[src/rtl/spi_slave_tx_stream_if.sv]
// spi_slave_tx_stream_if: AXI4-Stream word feed into the SPI slave transmitter.
interface spi_slave_tx_stream_if #(parameter int DATA_W = 8) ();
    logic [DATA_W-1:0] axis_rdata;
    logic              axis_rvalid;
    logic              axis_rready;
    logic              axis_rlast;
    modport master (output axis_rdata, axis_rvalid, axis_rlast, input axis_rready);
    modport slave  (input axis_rdata, axis_rvalid, axis_rlast, output axis_rready);
endinterface

[src/rtl/spi_slave_tx_stream.sv]
// spi_slave_tx_stream: AXI4-Stream to SPI-slave MISO transmitter with word FIFO, oversampled in axi_aclk.
// Optional SPI_TX_UNDERRUN_CNT_EN adds a saturating 16-bit underrun counter output.
module spi_slave_tx_stream #(
    parameter int              DATA_W     = 8,
    parameter int              FIFO_DEPTH = 16,
    parameter bit              CPOL       = 1'b0,
    parameter bit              CPHA       = 1'b0,
    parameter bit              MSB_FIRST  = 1'b1,
    parameter logic [DATA_W-1:0] IDLE_WORD = '1
) (
    input  logic                          axi_aclk,
    input  logic                          axi_areset,
    input  logic                          spi_clk,
    input  logic                          spi_cs,
    output logic                          spi_miso,
    output logic                          spi_miso_oe,
    spi_slave_tx_stream_if.slave          axis,
    output logic [$clog2(FIFO_DEPTH):0]   fifo_level,
    output logic                          frame_done,
    output logic                          underrun
`ifdef SPI_TX_UNDERRUN_CNT_EN
    ,
    output logic [15:0]                   underrun_cnt
`endif
);
    localparam int AW = $clog2(FIFO_DEPTH);
    localparam int CW = $clog2(DATA_W);

    typedef enum logic [1:0] {IDLE, LOAD, SHIFT} state_t;

    state_t            state, nxt;
    logic [2:0]        sclk_q, cs_q;
    logic [DATA_W:0]   mem [FIFO_DEPTH];
    logic [AW:0]       wp, rp;
    logic [DATA_W-1:0] sh, word;
    logic [DATA_W:0]   head;
    logic [CW-1:0]     cnt;
    logic              cur_last, pend, push, pop, empty, full, done;
    logic              lead, trail, cs_fall, cs_rise, rise_s, fall_s;

    function automatic logic hd(input logic [DATA_W-1:0] w);
        return MSB_FIRST ? w[DATA_W-1] : w[0];
    endfunction

    function automatic logic [DATA_W-1:0] shf(input logic [DATA_W-1:0] w);
        return MSB_FIRST ? {w[DATA_W-2:0], 1'b1} : {1'b1, w[DATA_W-1:1]};
    endfunction

    // cs chain resets low so a cs already low at reset release is not seen as a fall
    always_ff @(posedge axi_aclk or posedge axi_areset) begin
        if (axi_areset) begin
            sclk_q <= {3{CPOL}};
            cs_q   <= '0;
        end else begin
            sclk_q <= {sclk_q[1:0], spi_clk};
            cs_q   <= {cs_q[1:0], spi_cs};
        end
    end

    assign rise_s  = sclk_q[1] & ~sclk_q[2];
    assign fall_s  = ~sclk_q[1] & sclk_q[2];
    assign lead    = CPOL ? fall_s : rise_s;
    assign trail   = CPOL ? rise_s : fall_s;
    assign cs_fall = ~cs_q[1] & cs_q[2];
    assign cs_rise = cs_q[1] & ~cs_q[2];

    assign fifo_level  = wp - rp;
    assign empty       = wp == rp;
    assign full        = fifo_level == (AW+1)'(FIFO_DEPTH);
    assign head        = mem[rp[AW-1:0]];
    assign word        = (empty || pend) ? IDLE_WORD : head[DATA_W-1:0];
    assign push        = axis.axis_rvalid & axis.axis_rready;
    assign axis.axis_rready = ~axi_areset & (~full | pop);
    assign spi_miso_oe = state != IDLE;

    always_ff @(posedge axi_aclk) begin
        if (push) mem[wp[AW-1:0]] <= {axis.axis_rlast, axis.axis_rdata};
    end

    always_ff @(posedge axi_aclk or posedge axi_areset) begin
        if (axi_areset) state <= IDLE;
        else            state <= nxt;
    end

    always_comb begin
        pop  = state == LOAD && !empty && !pend;
        done = state == SHIFT && trail && cnt == CW'(DATA_W-1) && !cs_rise;
        nxt  = cs_rise ? IDLE :
               state == IDLE ? (cs_fall ? LOAD : IDLE) :
               state == LOAD ? SHIFT :
               done ? LOAD : SHIFT;
    end

    always_ff @(posedge axi_aclk or posedge axi_areset) begin
        if (axi_areset) begin
            wp         <= '0;
            rp         <= '0;
            sh         <= IDLE_WORD;
            cnt        <= '0;
            cur_last   <= 1'b0;
            pend       <= 1'b0;
            spi_miso   <= hd(IDLE_WORD);
            frame_done <= 1'b0;
            underrun   <= 1'b0;
        end else begin
            wp         <= wp + (AW+1)'(push);
            rp         <= rp + (AW+1)'(pop);
            frame_done <= done & cur_last;
            underrun   <= state == LOAD && empty && !pend;
            if (cs_rise) begin
                cnt  <= '0;
                pend <= 1'b0;
            end else if (state == LOAD) begin
                sh       <= CPHA ? word : shf(word);
                cur_last <= pop & head[DATA_W];
                cnt      <= '0;
                if (!CPHA) spi_miso <= hd(word);
            end else if (state == SHIFT) begin
                if (trail) begin
                    cnt <= cnt + 1'b1;
                    if (done) begin
                        pend <= pend | cur_last;
                    end else if (!CPHA) begin
                        spi_miso <= hd(sh);
                        sh       <= shf(sh);
                    end
                end
                if (lead && CPHA) begin
                    spi_miso <= hd(sh);
                    sh       <= shf(sh);
                end
            end
        end
    end

`ifdef SPI_TX_UNDERRUN_CNT_EN
    always_ff @(posedge axi_aclk or posedge axi_areset) begin
        if (axi_areset)                      underrun_cnt <= '0;
        else if (underrun && ~&underrun_cnt) underrun_cnt <= underrun_cnt + 16'd1;
    end
`endif
endmodule

[src/flat_wrapper.sv]
// flat-port wrapper written by rule: the top's interface ports become plain ports
module spi_slave_tx_stream_flat 
#(
    parameter int              DATA_W     = 8,
    parameter int              FIFO_DEPTH = 16,
    parameter bit              CPOL       = 1'b0,
    parameter bit              CPHA       = 1'b0,
    parameter bit              MSB_FIRST  = 1'b1,
    parameter logic [DATA_W-1:0] IDLE_WORD = '1
)
  (axi_aclk, axi_areset, spi_clk, spi_cs, spi_miso, spi_miso_oe, fifo_level, frame_done, underrun, axis_axis_rdata, axis_axis_rvalid, axis_axis_rlast, axis_axis_rready);
  spi_slave_tx_stream_if #(.DATA_W(DATA_W)) axis_i ();
  input  logic axi_aclk;
  input  logic axi_areset;
  input  logic spi_clk;
  input  logic spi_cs;
  output logic spi_miso;
  output logic spi_miso_oe;
  output logic [$clog2(FIFO_DEPTH):0] fifo_level;
  output logic frame_done;
  output logic underrun;
  input wire logic [$bits(axis_i.axis_rdata)-1:0] axis_axis_rdata;
  input wire logic [$bits(axis_i.axis_rvalid)-1:0] axis_axis_rvalid;
  input wire logic [$bits(axis_i.axis_rlast)-1:0] axis_axis_rlast;
  output wire logic [$bits(axis_i.axis_rready)-1:0] axis_axis_rready;
  assign axis_i.axis_rdata = axis_axis_rdata;
  assign axis_i.axis_rvalid = axis_axis_rvalid;
  assign axis_i.axis_rlast = axis_axis_rlast;
  assign axis_axis_rready = axis_i.axis_rready;
  spi_slave_tx_stream #(.DATA_W(DATA_W), .FIFO_DEPTH(FIFO_DEPTH), .CPOL(CPOL), .CPHA(CPHA), .MSB_FIRST(MSB_FIRST), .IDLE_WORD(IDLE_WORD)) u_core (.axi_aclk(axi_aclk), .axi_areset(axi_areset), .spi_clk(spi_clk), .spi_cs(spi_cs), .spi_miso(spi_miso), .spi_miso_oe(spi_miso_oe), .axis(axis_i), .fifo_level(fifo_level), .frame_done(frame_done), .underrun(underrun));
endmodule
[config.mk]
export PLATFORM = ihp-sg13g2
export DESIGN_NAME = spi_slave_tx_stream_flat
export DESIGN_NICKNAME = d
export VERILOG_FILES = /design/src/rtl/spi_slave_tx_stream_if.sv /design/src/rtl/spi_slave_tx_stream.sv /design/src/flat_wrapper.sv
export SDC_FILE = /design/constraint.sdc
export NUM_CORES = 1
export LEC_CHECK = 0
export BUFFER_PORTS_ARGS = -buffer_cell sg13g2_buf_4
export CORE_MARGIN = 20
export CORE_UTILIZATION = 50
export DETAILED_ROUTE_END_ITERATION = 8
export PLACE_DENSITY = 0.75
export SYNTH_ARGS = -nofsm -noshare
export SYNTH_HDL_FRONTEND = slang
export SYNTH_SLANG_ARGS = --single-unit
[constraint.sdc]
create_clock -name axi_aclk -period 2 [get_ports axi_aclk]
set_input_delay 0.6 -clock axi_aclk [delete_from_list [all_inputs] [get_ports axi_aclk]]
set_output_delay 0.6 -clock axi_aclk [all_outputs]
set_load 0.005 [all_outputs]
[ihp-sg13g2_excerpts/config.mk]
# Some lines of ihp-sg13g2/config.mk
# A value set with ?= is a default, which the design's own settings replace.
export DONT_USE_CELLS += \
sg13g2_lgcp_1 \
sg13g2_sighold \
sg13g2_slgcp_1 \
sg13g2_dfrbp_2
export IO_PLACER_V ?= Metal2
export IO_PLACER_H ?= Metal3
export MIN_ROUTING_LAYER    ?= Metal2
export MAX_ROUTING_LAYER    ?= Metal5
[ihp-sg13g2_excerpts/tech.lef]
# Some lines of ihp-sg13g2/lef/sg13g2_tech.lef
LAYER Metal2
  TYPE ROUTING ;
  DIRECTION VERTICAL ;
  PITCH 0.48 ;
  WIDTH 0.20 ;
END Metal2
LAYER Metal3
  TYPE ROUTING ;
  DIRECTION HORIZONTAL ;
  PITCH 0.42 ;
  WIDTH 0.20 ;
END Metal3
LAYER Metal4
  TYPE ROUTING ;
  DIRECTION VERTICAL ;
  PITCH 0.48 ;
  WIDTH 0.20 ;
END Metal4
LAYER Metal5
  TYPE ROUTING ;
  DIRECTION HORIZONTAL ;
  PITCH 0.42 ;
  WIDTH 0.20 ;
END Metal5
# Some lines of ihp-sg13g2/lef/sg13g2_stdcell.lef
SITE CoreSite
  CLASS CORE ;
  SIZE 0.48 BY 3.78 ;
END CoreSite
[ihp-sg13g2_excerpts/setRC.tcl]
# Some lines of ihp-sg13g2/setRC.tcl
# kohm/um and pF/um, for estimates until the routed wires are extracted.
set_layer_rc -layer Metal2 -resistance 2.53519E-03 -capacitance 1.69121E-04
set_layer_rc -layer Metal3 -resistance 1.54329E-03 -capacitance 1.82832E-04
set_layer_rc -layer Metal4 -resistance 6.31424E-04 -capacitance 1.66454E-04
set_layer_rc -layer Metal5 -resistance 6.84051E-04 -capacitance 8.57431E-05
set_wire_rc -signal -resistance 2.07259E-03 -capacitance 1.73072E-04
set_wire_rc -clock -resistance 2.48603E-03 -capacitance 1.44812E-04
[ihp-sg13g2_excerpts/cells.lib]
/* Parts of the Liberty data used for synthesis and timing (excerpt, values as in the source). It
   holds, for a selection of cell families, the type with the most instances after synthesis of run
   1. It also covers part of the worst setup path after synthesis of run 1. Delay tables are given
   for some arcs of that path, cut to the rows and columns near its slews and loads. Where several
   tables fit an arc's edges, the slowest sets its delay; tables that set no delay on this path are
   left out. Everything else is left out. */
/* ihp-sg13g2/lib/sg13g2_stdcell_typ_1p20V_25C.lib */
library (sg13g2_stdcell_typ_1p20V_25C) {
  delay_model : table_lookup;
  capacitive_load_unit (1,pf);
  leakage_power_unit : "1pW";
  time_unit : "1ns";
  voltage_unit : "1V";
  input_threshold_pct_fall : 50;
  input_threshold_pct_rise : 50;
  nom_temperature : 25;
  nom_voltage : 1.2;
  output_threshold_pct_fall : 50;
  output_threshold_pct_rise : 50;
  slew_lower_threshold_pct_fall : 20;
  slew_lower_threshold_pct_rise : 20;
  slew_upper_threshold_pct_fall : 80;
  slew_upper_threshold_pct_rise : 80;
  operating_conditions (sg13g2_stdcell_typ_1p20V_25C) {
    process : 1;
    temperature : 25;
    voltage : 1.2;
  }
  lu_table_template (TIMING_DELAY_7x7ds1) {
    variable_1 : input_net_transition;
    variable_2 : total_output_net_capacitance;
  }
  cell (sg13g2_buf_1) {
    area : 7.2576;
    cell_leakage_power : 110.317;
    pin (X) {
      direction : "output";
      function : "A";
    }
    pin (A) {
      direction : "input";
      capacitance : 0.00226339;
      rise_capacitance : 0.00229273;
      fall_capacitance : 0.00223405;
    }
  }
  cell (sg13g2_buf_8) {
    area : 23.5872;
    pin (X) {
      direction : "output";
      function : "A";
      timing () {
        related_pin : "A";
        timing_sense : positive_unate;
        timing_type : combinational;
        cell_fall (TIMING_DELAY_7x7ds1) {
          index_1 ("0.0966, 0.174, 0.3294");
          index_2 ("0.001, 0.1872");
          values ( \
            "0.100198, 0.166951", \
            "0.124937, 0.193854", \
            "0.160674, 0.234479" \
          );
        }
      }
    }
    pin (A) {
      direction : "input";
      capacitance : 0.00856578;
      rise_capacitance : 0.00870885;
      fall_capacitance : 0.00842272;
    }
  }
  cell (sg13g2_dfrbpq_1) {
    area : 48.9888;
    cell_leakage_power : 510.516;
    pin (Q) {
      direction : "output";
      function : "IQ";
    }
    pin (CLK) {
      direction : "input";
      capacitance : 0.00276968;
      rise_capacitance : 0.00296935;
      fall_capacitance : 0.00253673;
    }
    pin (D) {
      direction : "input";
      capacitance : 0.00141962;
      rise_capacitance : 0.00140953;
      fall_capacitance : 0.00142972;
    }
    pin (RESET_B) {
      direction : "input";
      capacitance : 0.00508666;
      rise_capacitance : 0.00509659;
      fall_capacitance : 0.00507838;
    }
    ff (IQ,IQN) {
      clear : "RESET_B'";
      clocked_on : "CLK";
      next_state : "D";
    }
  }
  cell (sg13g2_inv_1) {
    area : 5.4432;
    pin (Y) {
      direction : "output";
      function : "!(A)";
      timing () {
        related_pin : "A";
        timing_sense : negative_unate;
        timing_type : combinational;
        cell_rise (TIMING_DELAY_7x7ds1) {
          index_1 ("0.0186, 0.0966, 0.174");
          index_2 ("0.0648, 0.108, 0.18, 0.3");
          values ( \
            "0.199515, 0.318905, 0.518173, 0.849492", \
            "0.243951, 0.363448, 0.563548, 0.894211", \
            "0.285953, 0.405855, 0.604919, 0.93662" \
          );
        }
      }
    }
    pin (A) {
      direction : "input";
      capacitance : 0.00286745;
      rise_capacitance : 0.0029192;
      fall_capacitance : 0.00281571;
    }
  }
  cell (sg13g2_mux2_1) {
    area : 18.144;
    cell_leakage_power : 246.339;
    pin (X) {
      direction : "output";
      function : "(!S*A0)+(S*A1)";
      timing () {
        related_pin : "S";
        timing_sense : negative_unate;
        timing_type : combinational;
        when : "(A0 * !A1)";
        cell_rise (TIMING_DELAY_7x7ds1) {
          index_1 ("0.0186, 0.0966, 0.174");
          index_2 ("0.001, 0.0234, 0.039");
          values ( \
            "0.115562, 0.184804, 0.228487", \
            "0.148863, 0.218209, 0.261906", \
            "0.169573, 0.238893, 0.282511" \
          );
        }
      }
    }
    pin (A0) {
      direction : "input";
      capacitance : 0.00278055;
      rise_capacitance : 0.00282301;
      fall_capacitance : 0.00273808;
    }
    pin (A1) {
      direction : "input";
      capacitance : 0.00288461;
      rise_capacitance : 0.0029269;
      fall_capacitance : 0.00284232;
    }
    pin (S) {
      direction : "input";
      capacitance : 0.00505031;
      rise_capacitance : 0.00509659;
      fall_capacitance : 0.00500403;
    }
  }
  cell (sg13g2_nand4_1) {
    area : 10.8864;
    pin (Y) {
      direction : "output";
      function : "!(A*B*C*D)";
      timing () {
        related_pin : "C";
        timing_sense : negative_unate;
        timing_type : combinational;
        cell_fall (TIMING_DELAY_7x7ds1) {
          index_1 ("0.0186, 0.0966, 0.174");
          index_2 ("0.001, 0.0234");
          values ( \
            "0.0791897, 0.257114", \
            "0.10484, 0.287102", \
            "0.122763, 0.31317" \
          );
        }
      }
    }
    pin (A) {
      direction : "input";
      capacitance : 0.00287103;
      rise_capacitance : 0.00290247;
      fall_capacitance : 0.00283958;
    }
    pin (B) {
      direction : "input";
      capacitance : 0.00301034;
      rise_capacitance : 0.00310698;
      fall_capacitance : 0.00291369;
    }
    pin (C) {
      direction : "input";
      capacitance : 0.00302907;
      rise_capacitance : 0.00313842;
      fall_capacitance : 0.00291972;
    }
    pin (D) {
      direction : "input";
      capacitance : 0.00299934;
      rise_capacitance : 0.00312127;
      fall_capacitance : 0.00287742;
    }
  }
  cell (sg13g2_nor2_1) {
    area : 7.2576;
    pin (Y) {
      direction : "output";
      function : "!(A+B)";
      timing () {
        related_pin : "B";
        timing_sense : negative_unate;
        timing_type : combinational;
        cell_rise (TIMING_DELAY_7x7ds1) {
          index_1 ("0.0966, 0.174, 0.3294");
          index_2 ("0.001, 0.0234");
          values ( \
            "0.0583183, 0.203188", \
            "0.0706742, 0.236449", \
            "0.0875366, 0.294866" \
          );
        }
      }
    }
    pin (A) {
      direction : "input";
      capacitance : 0.00304068;
      rise_capacitance : 0.00301218;
      fall_capacitance : 0.00306918;
    }
    pin (B) {
      direction : "input";
      capacitance : 0.00291906;
      rise_capacitance : 0.00299277;
      fall_capacitance : 0.00284534;
    }
  }
}
* Word level (Yosys, flattened, before mapping)
Memories as Yosys holds them, arrays and structs flattened.
Index checks and enable logic that the tools add are counted.
** Word-level totals
- Flip-flop bits (word level) :: 34
- RAM bits :: 144
- Logic and storage cells :: 88
- Memories :: 1
** Operators by class
- Add/sub/neg operators :: 4
- Equal/unequal tests :: 7
- Multiplexer cells :: 25
- Bitwise logic cells :: 15
- Reductions and logical operators :: 24
** Memory list
- u_core.mem :: words 16, bits a word 9, rd ports 1, clocked after memory_dff 0, wr ports 1, line spi_slave_tx_stream.sv:33 : logic [DATA_W:0] mem [FIFO_DEPTH];
** Operators with widths (count)
- 2-to-1 mux 8 bit :: 5
- 2-to-1 mux 1 bit :: 12
- 2-to-1 mux 3 bit :: 4
- nonzero test 2 bit :: 6
- adder 5 x 1 -> 5 bit :: 2
- 2-to-1 mux 2 bit :: 4
- AND reduction 4 bit :: 2
- AND 1 bit :: 7
- logical AND 1 bit :: 7
- inverter 1 bit :: 6
- nonzero test 3 bit :: 2
- equality test 5 bit :: 1
- equality test 5 bit, second input constant :: 1
- subtractor 5 bit :: 1
- AND reduction 2 bit :: 2
- adder 3 x 1 -> 3 bit, second input constant :: 1
- equality test 3 bit, second input constant :: 1
- logical NOT 1 bit :: 3
- equality test 2 x 1 -> 1 bit, second input constant :: 1
- equality test 2 bit, second input constant :: 1
- logical NOT 2 bit :: 1
- != test 2 x 1 -> 1 bit, second input constant :: 1
- != test 2 bit, second input constant :: 1
- bitwise OR 1 bit :: 2
- logical OR 1 bit :: 1

* Logic depth before layout (Yosys ltp)
Gate-level depths: netlist of run 1.
- Depth after elaboration :: 10
- Mapped depth :: 10
- Mapped depth without buffers :: 6

* Least setup slack after synthesis of run 1
OpenSTA, ideal clock, no wires.
- Path kind :: input to register
- Start point :: input port axi_areset
- End point :: memory u_core.mem[15][0] (netlist bit)
- Data arrival time :: 1984 ps
- Path slack :: -102 ps
- Cell stages on the path :: 6
- Path buffers :: 1
- Cells stage by stage :: inv_1 nand3_1 nor2_1 nand4_1 buf_8 mux2_1
** Between the ends
- Cells in the longest elaborated chain, start to end :: 5
** RTL lines
- start, declared :: line flat_wrapper.sv:14 : input logic axi_areset;
- inverter 1 bit :: line spi_slave_tx_stream.sv:73 : assign axis.axis_rready = ~axi_areset & (~full | pop);
- AND 1 bit :: line spi_slave_tx_stream.sv:73
- AND 1 bit :: line spi_slave_tx_stream.sv:72 : assign push = axis.axis_rvalid & axis.axis_rready;
- 2-to-1 mux 1 bit :: line spi_slave_tx_stream.sv:77 : if (push) mem[wp[AW-1:0]] <= {axis.axis_rlast, axis.axis_rdata};
- 2-to-1 mux 1 bit (implied by the code) :: line spi_slave_tx_stream.sv:77
- end, declared :: line spi_slave_tx_stream.sv:33
No other way between the ends.

* Worst setup path in the final report of run 1
- Start point :: register u_core.wp[0]
- End point :: output port fifo_level[4]
** Between the ends
- Cells in the longest elaborated chain, start to end :: 1
** RTL lines
- start, declared :: line spi_slave_tx_stream.sv:34 : logic [AW:0] wp, rp;
- start signal, assigned :: line spi_slave_tx_stream.sv:106 : wp <= wp + (AW+1)'(push);
- subtractor 5 bit :: line spi_slave_tx_stream.sv:67 : assign fifo_level = wp - rp;
- end, declared :: line flat_wrapper.sv:19 : output logic [$clog2(FIFO_DEPTH):0] fifo_level;
No other way between the ends.

* The excerpt's cells in the synthesized netlist of run 1
** Cells by type
- dfrbpq_1 :: count 177, total area 8671.0 sq um
- mux2_1 :: count 144, total area 2612.7 sq um
- buf_1 :: count 33, total area 239.5 sq um
- inv_1 :: count 16, total area 87.1 sq um
- nor2_1 :: count 12, total area 87.1 sq um
- buf_8 :: count 11, total area 259.5 sq um
- nand4_1 :: count 8, total area 87.1 sq um
- other types (27) :: count 187, total area 3216.7 sq um
- total :: count 588, total area 15260.7 sq um

* Cell delays on the worst setup path before layout of run 1
OpenSTA, ideal clock, no wires.
** Launch
- Path kind :: input to register
- Input arrival :: 0.6000 ns
** Arc by arc
- inv_1 :: pins A->Y, transitions fall->rise, input transition 0.0000 ns, fanout 35, output load 0.1742 pF, cell delay 0.4914 ns
- nand3_1 :: pins B->Y, transitions rise->fall, input transition 0.7063 ns, fanout 4, output load 0.0112 pF, cell delay 0.2722 ns
- nor2_1 :: pins B->Y, transitions fall->rise, input transition 0.2032 ns, fanout 5, output load 0.0146 pF, cell delay 0.1796 ns
- nand4_1 :: pins C->Y, transitions rise->fall, input transition 0.1621 ns, fanout 1, output load 0.0084 pF, cell delay 0.1827 ns
- buf_8 :: pins A->X, transitions fall->fall, input transition 0.1418 ns, fanout 10, output load 0.0501 pF, cell delay 0.1326 ns
- mux2_1 :: pins S->X, transitions fall->rise, input transition 0.0383 ns, fanout 1, output load 0.0014 pF, cell delay 0.1252 ns
** At the end point
- Data arrival time :: 1.9838 ns
- Data required time :: 1.8822 ns
- Path slack :: -0.1016 ns

==> qor.yml, run 1 <==
outcome:
  status: "finished with violations"
  violations: "max-fanout violations, negative setup slack"
synthesis:
  ys_types: 34
  synth-seq-cells: 177
  yosys_warnings: 1
  yosys.area.top_type: "dfrbpq_1"
  synth.area.top_cells: "dfrbpq_1, mux2_1, mux4_1"
  synthesis.instances: 588
  synthTopCellsByCount: "dfrbpq_1, mux2_1, mux4_1, buf_1, inv_1"
  yosysTopAreaCellShare: 0.568
  synth_sequential_area_ratio: 0.568
  syn-cell-area_um2: 15300
  synth_ff_type: "dfrbpq_1"
  yosysMostFrequentCell: "dfrbpq_1"
  syn_area_per_cell_um2: 26.0
power:
  p_sw_mw: 3.07
  pwr-share-comb: 0.250
  sequentialPowerShare: 0.504
  vdd_drop_max_v: 0.00798
  power_density_nw_per_um2: 782
  p_leak_nw: 841
  p_sw_frac: 0.213
  p_clk_frac: 0.246
  p_int_mw: 11.3
floorplan:
  ios: 24
  die_area_um2: 46100
  fp.dieH_um: 215
  die_w_um: 215
  rows: 45
  initial_core_util: 0.515
  coreArea_um2: 29600
  floorplan.tapcells: 0
sta:
  period_share: 1.02
  period_minus_slack_ns: 2.04
  setup_viol: 2
  slew_headroom: 0.825
  final-max-slew-violation-count: 0
  tns_ns: -0.0484
  rsz0062_at_grt: "true"
  drv_fanout: 1
  finalClockSkew_ns: 0.00834
  setup_slack_ns: -0.0351
  max_freq_mhz: 491
  worstMarginPinSlew_ns: 0.438
  hold_viol: 0
setup_path:
  critPathLaunchType: "register"
  cp-end-kind: "output port"
  worst_ep_required_time_ns: 1.40
  worstPathMaxFanout: 3
  crit_arrival_ns: 1.44
  crit_type: "reg -> out"
  regToRegSetupSlack_ns: 0.09
global_route:
  overflow: 0
  grt_pass1_vias: 5774
  track_usage: 0.0804
  grt_antenna_before_repair: 0
  grt_pass1_wl_um: 41700
  grt_max_degree: 17
layout:
  fillers: 1356
  num_antenna_cells: 0
  syn_to_final_growth_pct: 20.7
  multi_input_area_um2: 5840
  drive_above_1_share: 0.123
  stdcell_area_um2: 18400
  regArea_um2: 8680
  nNetsFinal: 866
clock_network:
  cts_buffer_depth: 3
  cts_htree_levels: 5
  cts_buffers: 49
  cts_tree: "done"
  cts.clk_slew.worst_paths_ns: 0.03
  clock_latency_ns: 0.37
  cts_root_buffer: "buf_8"
  clock_sinks: 177
route:
  drt_wl_total_um: 27200
  drt_iter0_drc: 269
  route.detailed.drc: 0
  first_pass_iters: 4
  drt-wirelength-per-cell_um: 31.5
  avgViaCountPerCell: 6.13
  ant_nets: 0
  vias: 5301
job:
  drv_cap: 0
hold_path:
  hp-class: "reg -> reg"
placement:
  gp_congestion: 0.473
  io_buffer_count: 23
  place_area_um2: 16600
  hpwl_um: 19400
## sequential cells by signal, indices dropped and copies added (netlist names)
register and count:
u_core.spi_miso 1, u_core.cur_last 1, u_core.cs_q 3, u_core.wp 5, u_core.pend 1, u_core.sclk_q 3
u_core.frame_done 1, u_core.mem 144, u_core.state 2, u_core.underrun 1, u_core.rp 5, u_core.cnt 3
u_core.sh 7
## per-stage QoR
stage	hold WS [ns]	setup WS (ns)	power (mW)	utilization	std cells
floorplan	0.184	0.217	9.82	-	731
global placement	0.186	0.135	10.6	0.559	771
detailed placement	0.184	0.0706	10.7	0.559	771
CTS	0.191	-0.0271	14.3	0.618	852
global route	0.203	-0.155	14.9	0.622	865
finish	0.191	-0.0351	14.4	0.622	865
## power by group through the flow
stage | Combinational (mW) | Sequential [mW] | Clock (mW)
CTS | 3.50 | 7.26 | 3.56
finish | 3.61 | 7.26 | 3.54
detailed placement | 3.36 | 7.31 | 0
global placement | 3.30 | 7.26 | 0
floorplan | 2.79 | 7.03 | 0
global route | 3.87 | 7.36 | 3.71
## worst max-delay path: stages (launching register included)
cell	delay [ns]
dfrbpq_2	0.19
nand2b_2	0.13
a221oi_1	0.21
nor4_2	0.09
buf_2	0.09
o21ai_1	0.11
xor2_1	0.14
buf_4	0.11
## cells in the final DEF, fill, tap and decap left out, drive strengths merged, types with 6 or more instances in the layout
cell type  count
mux2         144
dfrbpq       177
xor2           9
nand2         14
xnor2         11
tiehi        144
nor2          12
nand4          8
a21oi         12
inv           31
nor2b         13
nand3         14
a22oi          7
mux4          45
o21ai          9
nor3           6
buf          180
## cell type report
| type | count | share of cell area |
|---|---|---|
| multi-input combinational | 333 | 0.317 |
| clock inverter | 15 | 0.00443 |
| clock buffer | 49 | 0.0816 |
| sequential | 177 | 0.471 |
| tie | 144 | 0.0567 |
| inverter | 16 | 0.00483 |
| timing repair buffer | 131 | 0.0640 |
## cell families (layout without fill, tap and decap cells)
kind of cell / after synthesis / after routing / synth area share
buffers and inverters: 77 / 211 / 0.0503
AND/OR/NAND/NOR: 93 / 93 / 0.0580
AO/OA/AOI/OAI: 31 / 31 / 0.0204
XOR/XNOR: 20 / 20 / 0.0190
other: 1 / 144 / 0.000476
flip-flops: 177 / 177 / 0.568
multiplexers: 189 / 189 / 0.284
## final timing paths
| kind | startpoint | endpoint | depth (start not counted) |
|---|---|---|---|
| max | u_core.wp[0]$_DFF_PP0_ | fifo_level[4] | 7 |
| max in group asynchronous | axi_areset | u_core.sclk_q[2]$_DFF_PP0_ | 6 |
| max reg2reg | u_core.rp[4]$_DFF_PP0_ | u_core.mem[11][6]$_DFFE_PP_ | 10 |
| min reg2reg | u_core.cs_q[0]$_DFF_PP0_ | u_core.cs_q[1]$_DFF_PP0_ | 0 |
| min | u_core.cs_q[0]$_DFF_PP0_ | u_core.cs_q[1]$_DFF_PP0_ | 0 |
| min in group asynchronous | axi_areset | u_core.wp[0]$_DFF_PP0_ | 2 |
## metal layers
layer   wire (um)  part of all wire  track usage  up-vias
Metal1          -                 -            -     2708
Metal4       1070             0.039      0.00600        0
Metal3      11800              0.43        0.127      133
Metal5          0                 0            0        -
Metal2      14300              0.53        0.197     2460
## what timing repair did
action,4_1_cts,5_1_grt
pin swaps,5,8
endpoints found under the setup margin,3,10
setup buffers,17,15
resized for setup,8,9
hold buffers,0,0
hold endpoints to repair,0,0
No activity file was read; power rests on OpenSTA's default activity.
==> run 2, diff against run 1 <==
--- a/config.mk
+++ b/config.mk
@@ -10,6 +10,7 @@
 export CORE_UTILIZATION = 50
 export DETAILED_ROUTE_END_ITERATION = 8
 export PLACE_DENSITY = 0.75
+export RECOVER_POWER = 50
 export SYNTH_ARGS = -nofsm -noshare
 export SYNTH_HDL_FRONTEND = slang
 export SYNTH_SLANG_ARGS = --single-unit
==> qor.yml, run 2 (synthesis results as in run 1) <==
sta:
  setup_viol: 2  # unchanged
  final-max-slew-violation-count: 0  # unchanged
  slew_headroom: 0.825  # unchanged
  finalClockSkew_ns: 0.00834  # about the same
  period_share: 1.02  # about the same
  hold_viol: 0  # unchanged
  max_freq_mhz: 491  # about the same
  period_minus_slack_ns: 2.04  # about the same
  rsz0062_at_grt: "true"  # unchanged
  setup_slack_ns: -0.0351  # about the same
  drv_fanout: 1  # unchanged
  worstMarginPinSlew_ns: 0.438  # unchanged
placement:
  gp_congestion: 0.473  # unchanged
  place_area_um2: 16600  # unchanged
  io_buffer_count: 23  # unchanged
  hpwl_um: 19400  # unchanged
power:
  power_density_nw_per_um2: 782  # about the same
  p_clk_frac: 0.246  # about the same
  p_sw_frac: 0.213  # about the same
  pwr-share-comb: 0.250  # about the same
  p_sw_mw: 3.07  # about the same
  sequentialPowerShare: 0.504  # about the same
  p_int_mw: 11.3  # about the same
  p_total_mw: 14.4  # about the same
  vdd_drop_max_v: 0.00798  # about the same
  p_leak_nw: 841  # about the same
global_route:
  grt_pass1_vias: 5774  # unchanged
  overflow: 0  # unchanged
  track_usage: 0.0804  # unchanged
  grt_pass1_wl_um: 41700  # unchanged
  grt_antenna_before_repair: 0  # unchanged
  grt_max_degree: 17  # unchanged
route:
  ant_nets: 0  # unchanged
  metal3WireLength_um: 11900  # was 11800 um
  avgViaCountPerCell: 6.13  # unchanged
  dr_wl_metal4_um: 1040  # was 1070 um
  drt_wl_total_um: 27300  # was 27200 um
  vias: 5301  # unchanged
  route.detailed.drc: 0  # unchanged
  drt-metal2-wl_um: 14400  # was 14300 um
  first_pass_iters: 4  # unchanged
  drt_iter0_drc: 270  # was 269
  drt-wirelength-per-cell_um: 31.5  # about the same
setup_path:
  worstPathMaxFanout: 3  # unchanged
  crit_type: "reg -> out"  # unchanged
  critPathLaunch: "u_core.wp[0]$_DFF_PP0_"  # unchanged
  slowest_stage: "a221oi_1"  # unchanged
  crit_cells: 7  # unchanged
  worst_ep_required_time_ns: 1.40  # about the same
  crit_family: "compound AO/OA/AOI/OAI gates"  # unchanged
  critPathLaunchType: "register"  # unchanged
  cpPeakStageDelay_ns: 0.21  # about the same
  crit_arrival_ns: 1.44  # about the same
  r2r-end: "u_core.mem[11][6]$_DFFE_PP_"  # unchanged
  timing.rr.start: "u_core.rp[4]$_DFF_PP0_"  # unchanged
  cp-endpoint: "fifo_level[4]"  # unchanged
  crit_path_cell_trace: "nand2b_2, a221oi_1, nor4_2, buf_2, o21ai_1, xor2_1, buf_4"  # unchanged
  path_buf_inv: 2  # unchanged
  rr_worst_depth: 10  # unchanged
  cp-end-kind: "output port"  # unchanged
  regToRegSetupSlack_ns: 0.09  # about the same
layout:
  fillers: 1357  # was 1356
  num_antenna_cells: 0  # unchanged
  syn_to_final_growth_pct: 20.7  # about the same
  drive_above_1_share: 0.118  # was 0.123
  nNetsFinal: 866  # unchanged
  largest_reg_flops: 144  # unchanged
  mostFrequentLayoutCells: "dfrbpq_1, mux2_1, tiehi"  # unchanged
  layout_commonest_cell: "dfrbpq_1"  # unchanged
  stdcell_area_um2: 18400  # about the same
clock_network:
  clock_latency_ns: 0.37  # about the same
  cts_htree_levels: 5  # unchanged
  cts.clk_slew.worst_paths_ns: 0.03  # about the same
  cts_tree: "done"  # unchanged
  cts_buffer_depth: 3  # unchanged
  ctsHoldBuffers: 0  # unchanged
  cts_root_buffer: "buf_8"  # unchanged
  cts_buffers: 49  # unchanged
  clock_sinks: 177  # unchanged
floorplan:
  rows: 45  # unchanged
  fp.dieH_um: 215  # unchanged
  die_area_um2: 46100  # unchanged
  coreArea_um2: 29600  # unchanged
  ios: 24  # unchanged
  floorplan.tapcells: 0  # unchanged
  initial_core_util: 0.515  # unchanged
  die_w_um: 215  # unchanged
hold_path:
  hp-class: "reg -> reg"  # unchanged
outcome:
  status: "finished with violations"  # unchanged
  violations: "max-fanout violations, negative setup slack"  # unchanged
job:
  drv_cap: 0  # unchanged
run 2: cell types whose count changed in the layout (fill, tap and decap cells not counted), sizes merged:
cell	delta
buf	-3
dlygate4sd2	+3
run 2: final cells by class:
| class | count | area, um^2 | share of cell area |
|---|---|---|---|
| clock inverter | 15 | 81.6 | 0.00443 |
| clock buffer | 49 | 1500 | 0.0817 |
| multi-input combinational | 333 | 5840 | 0.317 |
| inverter | 16 | 87.1 | 0.00473 |
| tie | 144 | 1050 | 0.0567 |
| sequential | 177 | 8680 | 0.471 |
| timing repair buffer | 131 | 1180 | 0.0640 |
run 2: worst min path at each step:
stage	start	slack, ns	cells past startpoint	end
after floorplan	u_core.cs_q[0]$_DFF_PP0_	0.18	0	u_core.cs_q[1]$_DFF_PP0_
after global placement	u_core.sclk_q[0]$_DFF_PP0_	0.19	0	u_core.sclk_q[1]$_DFF_PP0_
after detailed placement	u_core.cs_q[0]$_DFF_PP0_	0.18	0	u_core.cs_q[1]$_DFF_PP0_
after CTS	u_core.cs_q[0]$_DFF_PP0_	0.19	0	u_core.cs_q[1]$_DFF_PP0_
after global routing	u_core.cs_q[0]$_DFF_PP0_	0.20	0	u_core.cs_q[1]$_DFF_PP0_
final	u_core.cs_q[0]$_DFF_PP0_	0.19	0	u_core.cs_q[1]$_DFF_PP0_
run 2: power groups by stage:
stage          logic [mW]  clock network [mW]  registers (mW)
2_1_floorplan        2.79                   0            7.03
4_1_cts              3.50                3.56            7.26
3_3_place_gp         3.30                   0            7.26
3_5_place_dp         3.36                   0            7.31
5_1_grt              3.87                3.71            7.36
6_report             3.61                3.54            7.26
run 2: per-layer routing:
metal,track usage,vias up,share of wire
Metal5,0,-,0
Metal4,0.00600,0,0.038
Metal3,0.127,131,0.43
Metal2,0.197,2462,0.53
Metal1,-,2708,-
run 2: metrics by stage:
| step | hold slack [ns] | cells | utilization | TNS [ns] | worst slack [ns] |
|---|---|---|---|---|---|
| final | 0.191 | 865 | 0.622 | -0.0482 | -0.0351 |
| after global routing | 0.203 | 865 | 0.622 | -0.360 | -0.155 |
| after CTS | 0.191 | 852 | 0.618 | -0.0482 | -0.0271 |
| after detailed placement | 0.184 | 771 | 0.559 | 0 | 0.0706 |
| after global placement | 0.186 | 771 | 0.559 | 0 | 0.135 |
| after floorplan | 0.184 | 731 | - | 0 | 0.217 |
run 2: what timing repair did:
action / 4_1_cts / 5_1_grt
gates resized for setup: 8 / 9
setup endpoints to repair: 3 / 10
setup buffers: 17 / 15
pin swaps: 5 / 8
==> run 3, diff against run 2 <==
--- a/config.mk
+++ b/config.mk
@@ -14,3 +14,4 @@
 export SYNTH_ARGS = -nofsm -noshare
 export SYNTH_HDL_FRONTEND = slang
 export SYNTH_SLANG_ARGS = --single-unit
+export TNS_END_PERCENT = 5
==> qor.yml, run 3 (synthesis results as in run 1) <==
outcome:
  status: "finished with violations"  # unchanged
  violations: "max-fanout violations, negative setup slack"  # unchanged
layout:
  drive_above_1_share: 0.115  # was 0.118
  syn_to_final_growth_pct: 20.1  # was 20.7%
  nNetsFinal: 856  # was 866
  fillers: 1361  # was 1357
  largest_reg_flops: 144  # unchanged
  num_antenna_cells: 0  # unchanged
  layout_commonest_cell: "dfrbpq_1"  # unchanged
  mostFrequentLayoutCells: "dfrbpq_1, mux2_1, tiehi"  # unchanged
hold_path:
  hp-class: "reg -> reg"  # unchanged
  whs_path_depth: 0  # unchanged
sta:
  period_minus_slack_ns: 2.02  # was 2.04 ns
  period_share: 1.01  # was 1.02
  worstMarginPinSlew_ns: 0.437  # was 0.438 ns
  timing.hold.ws_ns: 0.191  # about the same
  setup_slack_ns: -0.0215  # was -0.0351 ns
  max_freq_mhz: 495  # was 491 MHz
  setup_viol: 2  # unchanged
  rsz0062_at_grt: "true"  # unchanged
  final-max-slew-violation-count: 0  # unchanged
  hold_viol: 0  # unchanged
  finalClockSkew_ns: 0.00815  # was 0.00834 ns
  slew_headroom: 0.826  # was 0.825
  drv_fanout: 1  # unchanged
  tns_ns: -0.0358  # was -0.0482 ns
placement:
  io_buffer_count: 23  # unchanged
  hpwl_um: 19400  # unchanged
  gp_congestion: 0.473  # unchanged
power:
  power_density_nw_per_um2: 781  # was 782 nW/um^2
  p_leak_nw: 846  # was 841 nW
  p_total_mw: 14.3  # was 14.4 mW
  vdd_drop_max_v: 0.00922  # was 0.00798 V
floorplan:
  floorplan.tapcells: 0  # unchanged
  initial_core_util: 0.515  # unchanged
  die_w_um: 215  # unchanged
  die_area_um2: 46100  # unchanged
  rows: 45  # unchanged
  coreArea_um2: 29600  # unchanged
  fp.dieH_um: 215  # unchanged
  ios: 24  # unchanged
job:
  drv_cap: 0  # unchanged
clock_network:
  cts_root_buffer: "buf_8"  # unchanged
  cts_buffers: 49  # unchanged
  cts_buffer_depth: 3  # unchanged
  cts.clk_slew.worst_paths_ns: 0.03  # about the same
  ctsHoldBuffers: 0  # unchanged
  cts_tree: "done"  # unchanged
  clock_latency_ns: 0.37  # about the same
  cts_htree_levels: 5  # unchanged
  clock_sinks: 177  # unchanged
route:
  first_pass_iters: 4  # unchanged
  drt_iter0_drc: 249  # was 270
  vias: 5259  # was 5301
  avgViaCountPerCell: 6.15  # was 6.13
  drt-metal2-wl_um: 14100  # was 14400 um
  metal3WireLength_um: 11800  # was 11900 um
  dr_wl_metal4_um: 1060  # was 1040 um
  route.detailed.drc: 0  # unchanged
  drt-wirelength-per-cell_um: 31.5  # about the same
  ant_nets: 0  # unchanged
  drt_wl_total_um: 26900  # was 27300 um
setup_path:
  critPathLaunchType: "register"  # unchanged
  cp-endpoint: "axis_axis_rready"  # was fifo_level[4]
  crit_type: "reg -> out"  # unchanged
  critPathLaunch: "u_core.wp[0]$_DFF_PP0_"  # unchanged
  worst_ep_required_time_ns: 1.40  # about the same
  crit_family: "simple AND/OR/NAND/NOR gates"  # was compound AO/OA/AOI/OAI gates
  slowest_stage: "and4_2"  # was a221oi_1
  timing.rr.start: "u_core.rp[0]$_DFF_PP0_"  # was u_core.rp[4]$_DFF_PP0_
  path_buf_inv: 1  # was 2
  r2r-end: "u_core.mem[14][4]$_DFFE_PP_"  # was u_core.mem[11][6]$_DFFE_PP_
  cpPeakStageDelay_ns: 0.22  # was 0.21 ns
  worstPathMaxFanout: 4  # was 3
  rr_worst_depth: 9  # was 10
  cp-end-kind: "output port"  # unchanged
  crit_cells: 6  # was 7
  crit_path_cell_trace: "nand2b_2, a221oi_1, or4_1, and4_2, nor3_2, buf_4"  # was nand2b_2, a221oi_1, nor4_2, buf_2, o21ai_1, xor2_1, buf_4
  crit_arrival_ns: 1.42  # was 1.44 ns
  regToRegSetupSlack_ns: 0.11  # was 0.09 ns
global_route:
  grt_max_degree: 17  # unchanged
  overflow: 0  # unchanged
  grt_pass1_vias: 5772  # was 5774
  track_usage: 0.0804  # about the same
  grt_pass1_wl_um: 41700  # about the same
  grt_antenna_before_repair: 0  # unchanged
## run 3: cell types whose count changed in the layout (fill, tap and decap cells not counted), sizes merged
| cell | before | now |
|---|---|---|
| buf | 177 | 168 |
| dlygate4sd2 | 3 | 2 |
## run 3: area by class of cell
type | count | area, um^2 | area share
Clock buffer | 49 | 1500 | 0.0821
Multi-Input combinational cell | 333 | 5830 | 0.318
Inverter | 16 | 87.1 | 0.00475
Tie cell | 144 | 1050 | 0.0570
Timing Repair Buffer | 121 | 1100 | 0.0598
Sequential cell | 177 | 8680 | 0.474
Clock inverter | 15 | 81.6 | 0.00445
## run 3: report_power, final
part / internal (mW) / total (mW) / switching (mW)
clock network: 2.39 / 3.53 / 1.14
logic: 2.18 / 3.53 / 1.35
registers: 6.71 / 7.26 / 0.542
## run 3: worst min path at each step
stage | start | to | slack (ns)
6_report | u_core.cs_q[0]$_DFF_PP0_ | u_core.cs_q[1]$_DFF_PP0_ | 0.19
5_1_grt | u_core.cs_q[0]$_DFF_PP0_ | u_core.cs_q[1]$_DFF_PP0_ | 0.20
4_1_cts | u_core.cs_q[0]$_DFF_PP0_ | u_core.cs_q[1]$_DFF_PP0_ | 0.19
3_5_place_dp | u_core.cs_q[0]$_DFF_PP0_ | u_core.cs_q[1]$_DFF_PP0_ | 0.18
3_3_place_gp | u_core.sclk_q[0]$_DFF_PP0_ | u_core.sclk_q[1]$_DFF_PP0_ | 0.19
2_1_floorplan | u_core.cs_q[0]$_DFF_PP0_ | u_core.cs_q[1]$_DFF_PP0_ | 0.18
## run 3: what timing repair did
| action | CTS | global route |
|---|---|---|
| pin swaps | 5 | 4 |
| setup endpoints to repair | 3 | 10 |
| gates resized for setup | 8 | 5 |
| setup buffers | 16 | 4 |
## run 3: per-stage QoR
stage	area, um^2	setup WS, ns	instances	utilization
floorplan	16300	0.217	731	-
global placement	16600	0.135	771	0.559
detailed placement	16600	0.0706	771	0.559
CTS	18300	-0.0271	851	0.617
global route	18300	-0.149	855	0.618
finish	18300	-0.0215	855	0.618
## run 3: per-layer routing
metal | global-route usage | share of wire
Metal2 | 0.197 | 0.52
Metal3 | 0.127 | 0.44
Metal4 | 0.00600 | 0.040
Metal5 | 0 | 0
## run 3: worst reg2reg max path: stages, from the launching register on
cell and delay [ns]:
dfrbpq_2 0.20, buf_1 0.09, xor2_1 0.13, nor4_2 0.23, buf_1 0.19, nand3_1 0.18
buf_1 0.18, nand4_1 0.09, buf_1 0.25, mux2_1 0.23
